## src/rtl/dispatch_buffer.sv

```systemverilog
// Dispatch-side FIFO between rename and the issue queue write port.
// Waiting entries snoop the forwarding buses so no broadcast result is missed.
module dispatch_buffer #(
  parameter int DEPTH = 4,
  parameter int PTR_W = 2
) (
  input  logic             clk,
  input  logic             reset_n,
  input  logic             flush,
  input  logic             in_valid,
  output logic             in_ready,
  input  logic [5:0]       in_phys_rd,
  input  logic [5:0]       in_phys_rs1,
  input  logic [5:0]       in_phys_rs2,
  input  logic [31:0]      in_phys_rs1_val,
  input  logic [31:0]      in_phys_rs2_val,
  input  logic [2:0]       in_funct3,
  input  logic [6:0]       in_funct7,
  input  logic [6:0]       in_opcode,
  input  logic [31:0]      in_immediate,
  input  logic [5:0]       in_ROB_entry_index,
  input  logic             fwd_enable,
  input  logic [5:0]       fwd_rd_funct_unit0,
  input  logic [5:0]       fwd_rd_funct_unit1,
  input  logic [5:0]       fwd_rd_funct_unit2,
  input  logic [5:0]       fwd_rd_mem,
  input  logic [31:0]      fwd_rd_val_funct_unit0,
  input  logic [31:0]      fwd_rd_val_funct_unit1,
  input  logic [31:0]      fwd_rd_val_funct_unit2,
  input  logic [31:0]      fwd_rd_val_mem,
  input  logic             issue_queue_full,
  output logic             write_enable,
  output logic [5:0]       phys_rd,
  output logic [5:0]       phys_rs1,
  output logic [5:0]       phys_rs2,
  output logic [31:0]      phys_rs1_val,
  output logic [31:0]      phys_rs2_val,
  output logic [2:0]       funct3,
  output logic [6:0]       funct7,
  output logic [6:0]       opcode,
  output logic [31:0]      immediate,
  output logic [5:0]       ROB_entry_index,
  output logic [PTR_W:0]   count
);

  typedef struct packed {
    logic [5:0]  rd;
    logic [5:0]  rs1;
    logic [5:0]  rs2;
    logic [31:0] rs1_val;
    logic [31:0] rs2_val;
    logic [2:0]  f3;
    logic [6:0]  f7;
    logic [6:0]  op;
    logic [31:0] imm;
    logic [5:0]  rob;
  } entry_t;

  entry_t           mem [DEPTH];
  logic [PTR_W-1:0] rd_ptr;
  logic [PTR_W-1:0] wr_ptr;
  logic [PTR_W:0]   occ;
  logic             push;
  logic             pop;
  logic [DEPTH-1:0] slot_valid;
  logic [32:0]      rs1_fwd [DEPTH];
  logic [32:0]      rs2_fwd [DEPTH];
  logic [32:0]      in_rs1_fwd;
  logic [32:0]      in_rs2_fwd;
  logic [32:0]      head_rs1_fwd;
  logic [32:0]      head_rs2_fwd;
  entry_t           head;
  entry_t           incoming;

  // Returns {hit, value}; later assignments win, so unit0 has top priority.
  function automatic logic [32:0] fwd_lookup(input logic [5:0] tag);
    logic [32:0] r;
    r = '0;
    if (fwd_enable && tag != 6'd0) begin
      if (fwd_rd_mem == tag)         r = {1'b1, fwd_rd_val_mem};
      if (fwd_rd_funct_unit2 == tag) r = {1'b1, fwd_rd_val_funct_unit2};
      if (fwd_rd_funct_unit1 == tag) r = {1'b1, fwd_rd_val_funct_unit1};
      if (fwd_rd_funct_unit0 == tag) r = {1'b1, fwd_rd_val_funct_unit0};
    end
    return r;
  endfunction

  // Handshakes: rename pushes on in_valid && in_ready; the issue queue takes the
  // head whenever write_enable is high. in_ready never looks at issue_queue_full.
  assign in_ready     = occ < (PTR_W+1)'(DEPTH);
  assign write_enable = (occ != '0) && !issue_queue_full;
  assign push         = in_valid && in_ready;
  assign pop          = write_enable;
  assign count        = occ;
  assign head         = mem[rd_ptr];

  always_comb begin
    for (int i = 0; i < DEPTH; i++) begin
      slot_valid[i] = {1'b0, PTR_W'(i) - rd_ptr} < occ;
      rs1_fwd[i]    = fwd_lookup(mem[i].rs1);
      rs2_fwd[i]    = fwd_lookup(mem[i].rs2);
    end
  end

  always_comb begin
    in_rs1_fwd = fwd_lookup(in_phys_rs1);
    in_rs2_fwd = fwd_lookup(in_phys_rs2);
    incoming = '{rd: in_phys_rd, rs1: in_phys_rs1, rs2: in_phys_rs2,
                 rs1_val: in_rs1_fwd[32] ? in_rs1_fwd[31:0] : in_phys_rs1_val,
                 rs2_val: in_rs2_fwd[32] ? in_rs2_fwd[31:0] : in_phys_rs2_val,
                 f3: in_funct3, f7: in_funct7, op: in_opcode,
                 imm: in_immediate, rob: in_ROB_entry_index};
  end

  // Head operands see this cycle's broadcast even while being popped.
  always_comb begin
    head_rs1_fwd    = fwd_lookup(head.rs1);
    head_rs2_fwd    = fwd_lookup(head.rs2);
    phys_rd         = head.rd;
    phys_rs1        = head.rs1;
    phys_rs2        = head.rs2;
    phys_rs1_val    = head_rs1_fwd[32] ? head_rs1_fwd[31:0] : head.rs1_val;
    phys_rs2_val    = head_rs2_fwd[32] ? head_rs2_fwd[31:0] : head.rs2_val;
    funct3          = head.f3;
    funct7          = head.f7;
    opcode          = head.op;
    immediate       = head.imm;
    ROB_entry_index = head.rob;
  end

  always_ff @(posedge clk or negedge reset_n) begin
    if (!reset_n) begin
      rd_ptr <= '0;
      wr_ptr <= '0;
      occ    <= '0;
      for (int i = 0; i < DEPTH; i++) mem[i] <= '0;
    end else begin
      for (int i = 0; i < DEPTH; i++) begin
        if (slot_valid[i] && rs1_fwd[i][32]) mem[i].rs1_val <= rs1_fwd[i][31:0];
        if (slot_valid[i] && rs2_fwd[i][32]) mem[i].rs2_val <= rs2_fwd[i][31:0];
      end
      if (flush) begin
        rd_ptr <= '0;
        wr_ptr <= '0;
        occ    <= '0;
      end else begin
        // The write slot is never a valid entry, so it cannot collide with a snoop.
        if (push) begin
          mem[wr_ptr] <= incoming;
          wr_ptr      <= wr_ptr + 1'b1;
        end
        if (pop) rd_ptr <= rd_ptr + 1'b1;
        case ({push, pop})
          2'b10:   occ <= occ + 1'b1;
          2'b01:   occ <= occ - 1'b1;
          default: occ <= occ;
        endcase
      end
    end
  end

endmodule
```

## config.mk

```make
export PLATFORM = ihp-sg13g2
export DESIGN_NAME = dispatch_buffer
export DESIGN_NICKNAME = d
export VERILOG_FILES = /design/src/rtl/dispatch_buffer.sv
export SDC_FILE = /design/constraint.sdc
export NUM_CORES = 2
export LEC_CHECK = 0
export ABC_AREA = 1
export BUFFER_PORTS_ARGS = -buffer_cell sg13g2_buf_2
export CAP_MARGIN = 20
export CORE_ASPECT_RATIO = 0.8
export CORE_MARGIN = 24
export CORE_UTILIZATION = 67
export CTS_CLUSTER_SIZE = 7
export DETAILED_ROUTE_END_ITERATION = 16
export PLACE_DENSITY = 0.89
export REMOVE_ABC_BUFFERS = 1
export SLEW_MARGIN = 20
export SYNTH_ARGS = -nofsm -noshare
export SYNTH_HDL_FRONTEND = slang
export SYNTH_SLANG_ARGS = --single-unit
export TNS_END_PERCENT = 5
```

## constraint.sdc

```tcl
create_clock -name clk -period 2.6 [get_ports clk]
set_clock_uncertainty 0.05 [all_clocks]
set_input_delay 0.13 -clock clk [delete_from_list [all_inputs] [get_ports clk]]
set_output_delay 0.13 -clock clk [all_outputs]
set_load 0.01 [all_outputs]
```

-- Word-level counts from Yosys, hierarchy flattened
Index checks and enable logic that the tools add are counted.
- bitwise operators: 3
- muxes and demuxes: 86
- $add $sub $neg: 8
- equality and inequality tests: 50
- reduce and logical (&&, ||, !) cells: 41
- order comparisons: 8
- operators by type and width (operator ; count):
    33-bit two-way mux ; 60
    530-bit two-way mux ; 2
    548-bit bitwise mux ; 1
    137-bit two-way mux ; 3
    32-bit two-way mux ; 12
    6-bit == test ; 48
    137-bit binary-select mux with 2-bit select ; 1
    137-bit demux with 2-bit select ; 1
    6-bit nonzero test ; 12
    1-bit logical AND ; 23
    2-bit by 3-bit less-than comparator with 1-bit output ; 4
    2-bit two-way mux ; 4
    3-bit greater-or-equal comparator (second input constant) ; 2
    2-bit NOT with 3-bit output ; 2
    3-bit one-hot mux with 2 select lines ; 1
    3-bit nonzero test ; 2
    2-bit by 1-bit adder with 2-bit output (second input constant) ; 2
    2-bit nonzero test ; 2
    1-bit by 2-bit subtractor with 2-bit output (first input constant) ; 2
    2-bit subtractor (first input constant) ; 2
    3-bit by 1-bit adder with 3-bit output (second input constant) ; 1
    3-bit by 1-bit less-than comparator with 1-bit output (second input constant) ; 1
    3-bit less-than comparator (second input constant) ; 1
    3-bit two-way mux ; 1
    6 further kinds ; 6
- word-level logic and storage cells: 239
- flip-flop bits (word level): 555
- output and inout bits: 142
- input port bits: 295

-- Longest topological paths before layout
- depth in word-level cells: 11
- gate-level depth with buffers: 21

-- Worst setup path after synthesis
OpenSTA, ideal clock, no wires.
- kind: flip-flop to output port
- from: register rd_ptr[0]
- to: output port phys_rs2_val[12]
- data required time: 2420 ps
- cell stages (with the launch flop): 21
- path slack: 887 ps
- arrival time: 1533 ps
- path through: dfrbpq_1 > buf_8 > buf_16 > buf_16 > nand2_2 > nand3_1 > nand2_2 > buf_8 > xnor2_1 > nand2_2 > nor2_2 > buf_8 > nand2_2 > buf_8 > and2_1 > nand2_1 > nand2_2 > buf_8 > buf_16 > nand2_2 > nand2_1
- word-level cells in the longest chain between the ends: 11
- ends and longest elaborated chain (what ; RTL line ; source):
    start: declaration ; 60 ; logic [PTR_W-1:0] rd_ptr;
    start signal: assignment ; 152 ; if (pop) rd_ptr <= rd_ptr + 1'b1;
    2-bit NOT with 3-bit output (implied by the code) * ; 95 ; assign head = mem[rd_ptr];
    137-bit binary-select mux with 2-bit select * ; 95 ;
    137-bit two-way mux (implied by the code) * (2 in series) ; 95 ;
    via phys_rs2[5] ; 35 ; output logic [5:0] phys_rs2,
    6-bit == test ; 80 ; if (fwd_rd_mem == tag) r = {1'b1, fwd_rd_val_mem};
    33-bit two-way mux ; 80 ;
    33-bit two-way mux ; 81 ; if (fwd_rd_funct_unit2 == tag) r = {1'b1, fwd_rd_val_funct_unit2};
    33-bit two-way mux ; 82 ; if (fwd_rd_funct_unit1 == tag) r = {1'b1, fwd_rd_val_funct_unit1};
    33-bit two-way mux ; 83 ; if (fwd_rd_funct_unit0 == tag) r = {1'b1, fwd_rd_val_funct_unit0};
    33-bit two-way mux * ; 79 ; if (fwd_enable && tag != 6'd0) begin
    32-bit two-way mux * ; 123 ; phys_rs2_val = head_rs2_fwd[32] ? head_rs2_fwd[31:0] : head.rs2_val;
    end: declaration ; 37 ; output logic [31:0] phys_rs2_val,
Mark *: on every way through the listed nets, which the timed path passes. The rest lies on a longest branch. The select of a mux whose other input is x is not followed.

-- Worst setup path after layout
- from: register rd_ptr[1]
- to: register mem[487] (netlist bit)
- word-level cells in the longest chain between the ends: 7
- ends and longest elaborated chain (what ; RTL line ; source):
    1-bit by 2-bit subtractor with 2-bit output * ; 99 ; slot_valid[i] = {1'b0, PTR_W'(i) - rd_ptr} < occ;
    2-bit by 3-bit less-than comparator with 1-bit output * ; 99 ;
    1-bit logical AND * ; 140 ; if (slot_valid[i] && rs2_fwd[i][32]) mem[i].rs2_val <= rs2_fwd[i][31:0];
    32-bit two-way mux * ; 140 ;
    548-bit bitwise mux ; 149 ; mem[wr_ptr] <= incoming;
    530-bit two-way mux ; 148 ; if (push) begin
    530-bit two-way mux * ; 142 ; if (flush) begin
    end signal: indexed assignment ; 149 ;
    end: declaration ; 59 ; entry_t mem [DEPTH];
Mark *: on every way between the ends. The rest lies on a longest branch, timed or not.
A chain may end at the register's enable or synchronous reset.

==> impl_metrics.py <==
metrics = {
    "synthesis": {
        "synth_seq_area_share_pct": 30.6,
        "ys_seq_elements": 555,
        "syn_inst": 7616,
        "ys.flop_type": "dfrbpq_1",
        "synth_area_leaders": "dfrbpq_1 (31%), nand2_1 (16%), nor2_1 (9.3%)",
        "yosysTopAreaCell": "dfrbpq_1",
        "synth_top_area_share_pct": 30.6,
        "ys_types": 34,
        "syn-cell-area_um2": 88800,
        "avgSynthCellArea_um2": 11.7,
        "ys_warn_count": 1,
    },
    "cts": {
        "cts_tree": "built",
        "clk_path_buf_depth": 3,
        "clk_latency_ns": 0.36,
        "clkSinkCount": 555,
        "cts_inserted_buffers": 97,
        "h-tree-depth": 4,
        "cts-root-buf": "buf_16",
        "cts.clk_slew.worst_paths_ns": 0.03,
    },
    "status": {
        "status": "finished, violations left",
        "violations": "fanout limit, setup timing",
    },
    "route": {
        "vias": 62600,
        "drt_first_pass_iters": 6,
        "wirelength_mm": 317,
        "wl_per_cell_um": 37.2,
        "antenna_left": 0,
        "drc": 0,
        "drt-vias-per-instance": 7.36,
        "drt_iter0_drc": 8806,
    },
    "power_and_ir_drop": {
        "power_density_nw_per_um2": 442,
        "p_comb_share_pct": 38.2,
        "intPower_mw": 28.5,
        "clockPowerShare_pct": 19.4,
        "seq_power_share_pct": 42.4,
        "p_leak_nw": 2720,
        "switchingPower_mw": 15.0,
        "swShare_pct": 34.5,
        "peakVddDrop_mv": 13.4,
    },
    "floorplan": {
        "initial_core_util_pct": 67.9,
        "rows": 85,
        "num_tap_cells": 0,
        "die_w_um": 455,
        "die_h_um": 374,
        "dieArea_um2": 170000,
        "io_pins": 437,
        "core-area_um2": 131000,
    },
    "setup_path": {
        "cp.arrival_ns": 2.81,
        "startpoint_type": "flip-flop",
        "path_delay_family": "buffers and inverters",
        "slowest_delay_ns": 0.32,
        "cp_num_buf_inv": 5,
        "required_ns": 2.77,
        "crit_chain": "inv_4 -> buf_1 -> nand2_1 -> a22oi_1 -> o21ai_1 -> a21oi_1 -> buf_1 -> buf_1 -> buf_1 -> nand4_1 -> nor2b_1 -> nor2_1 -> nand2_1",
        "path_class": "reg -> reg",
        "crit_start": "rd_ptr[1]",
        "cpMaxStageDelayCell": "buf_1",
        "path_max_fanout": 8,
        "crit_top_cell": "buf_1",
        "crit_path_end_kind": "flip-flop",
        "reg2reg_from": "rd_ptr[1]",
    },
    "placed_design": {
        "place_inst": 8269,
        "io_buffers": 436,
        "hpwlAfterDp_mm": 234,
        "gp_congestion": 0.654,
    },
    "sta": {
        "slew-limit-headroom_pct": 74.6,
        "whs_ns": 0.0919,
        "setup_tns_ns": -0.0651,
        "drv_slew": 0,
        "hold_viol": 0,
        "post-route-min-period_ns": 2.64,
        "setup_ws_ns": -0.0383,
        "fmax_mhz": 379,
        "min_period_over_period_pct": 101,
        "rsz0062_at_grt": "yes",
        "tightest_slew_ns": 0.637,
        "setup_viol": 4,
        "drv_fanout": 1,
    },
    "finish": {
        "area_growth_pct": 10.9,
        "nNetsFinal": 8800,
        "insertedDiodeCount": 0,
        "n_fill_cell": 5891,
        "drive_above_1_share_pct": 13.0,
        "fin_cells": 8504,
    },
    "worst_hold_path": {
        "worstHoldStart": "fwd_rd_val_funct_unit0[7]",
        "hold_path_class": "in -> reg",
    },
    "grt": {
        "antenna_found_initial": 0,
        "grt_usage_pct": 22.7,
        "gr-total-overflow": 0,
        "first_global_vias": 55300,
        "grt_pass1_wl_mm": 444,
        "grt_max_degree": 17,
    },
    "job": {
        "drv_cap": 0,
    },
}
synth_stat cells, types with 21 or more instances:
cell type	number
nor4_1	21
nor3_1	136
inv_2	23
buf_2	187
dfrbpq_1	555
buf_1	317
nand2_1	1926
buf_8	96
inv_1	355
nand2b_2	23
a22oi_1	152
a221oi_1	33
nor2b_1	311
xnor2_1	100
nand3_1	242
buf_4	161
a21oi_1	519
nand4_1	83
xor2_1	72
o21ai_1	791
nand2_2	211
nor2_1	1139
nand2b_1	99
state kept, by name, indices dropped and copies added (netlist names):
name,flops
mem,548
wr_ptr,2
rd_ptr,2
count,3
area by class of cell:
| cell class | instances | area [um^2] | share of cell area (%) |
|---|---|---|---|
| sequential | 555 | 27200 | 27.6 |
| multi-input combinational | 5893 | 50200 | 50.9 |
| inverter | 392 | 2270 | 2.30 |
| timing repair buffer | 1566 | 14400 | 14.7 |
| clock buffer | 98 | 4450 | 4.51 |
stage by stage:
stage / area, um^2 / setup slack (ns) / power [mW] / util (%)
after global placement: 91700 / 0.206 / 32.5 / 70.1
final: 98600 / -0.0383 / 43.5 / 75.4
after CTS: 97700 / 0.000789 / 41.9 / 74.7
after floorplan: 79600 / -6.16 / 27.1 / -
after detailed placement: 91700 / 0.147 / 33.2 / 70.1
after global routing: 98600 / -0.245 / 44.8 / 75.4
layer usage:
layer / GRT usage (%) / vias up / routed length [um]
Metal5: 0.986 / - / 8860
Metal4: 6.32 / 869 / 61600
Metal3: 35.5 / 7472 / 133000
Metal2: 50.1 / 27700 / 113000
Metal1: - / 26500 / -
cells in the final DEF (no fill, tap or decap), drive strengths merged:
cell type,Yosys,final
a21o,2,2
inv,392,392
a22oi,152,152
buf,776,1570
a221oi,33,33
nand3b,2,2
nand4,83,83
nand3,242,242
nand2b,122,122
a21oi,521,521
and2,4,4
xor2,72,72
nor2,1157,1157
o21ai,791,791
dlygate4sd3,0,94
nor3,137,137
nor2b,311,311
xnor2,100,100
nor4,25,25
nand2,2137,2137
dfrbpq,555,555
or2,2,2
kinds of logic after synthesis:
family          after synthesis  share of synthesized area (%)
buf+inv                    1168                           13.0
compound gates             1499                           15.8
xor+xnor                    172                           2.81
simple gates               4222                           37.8
flops                       555                           30.6
timing repair:
| item | in CTS | in global routing |
|---|---|---|
| pin swaps | 2 | 24 |
| endpoints found under the hold margin | 291 | 12 |
| gates cloned | 0 | 0 |
| resized for setup | 31 | 91 |
| hold buffers | 85 | 9 |
| setup buffers | 6 | 39 |
| setup endpoints to repair | 97 | 169 |
worst register-to-register path, stage by stage (launching register included):
cell	delay, ns
dfrbpq_2	0.22
inv_4	0.07
buf_1	0.32
nand2_1	0.17
a22oi_1	0.12
o21ai_1	0.21
a21oi_1	0.23
buf_1	0.26
buf_1	0.20
buf_1	0.22
nand4_1	0.21
nor2b_1	0.14
nor2_1	0.06
nand2_1	0.04
final timing paths:
check,slack [ns],cells past startpoint,to
worst max-delay path,-0.04,13,mem[487]
worst min-delay path,0.09,5,mem[368]
worst max register to register,-0.04,13,mem[487]
worst min register to register,0.25,2,mem[147]
max in group asynchronous,1.15,6,mem[454]
min in group asynchronous,0.44,2,mem[156]
power by group through the flow:
stage | Clock (mW) | Sequential (mW) | Combinational, mW
finish | 8.44 | 18.5 | 16.6
global route | 8.63 | 18.6 | 17.6
CTS | 8.25 | 18.3 | 15.4
detailed placement | 0 | 18.2 | 14.9
global placement | 0 | 18.1 | 14.4
floorplan | 0 | 17.9 | 9.20
No activity file was read; power rests on OpenSTA's default activity.
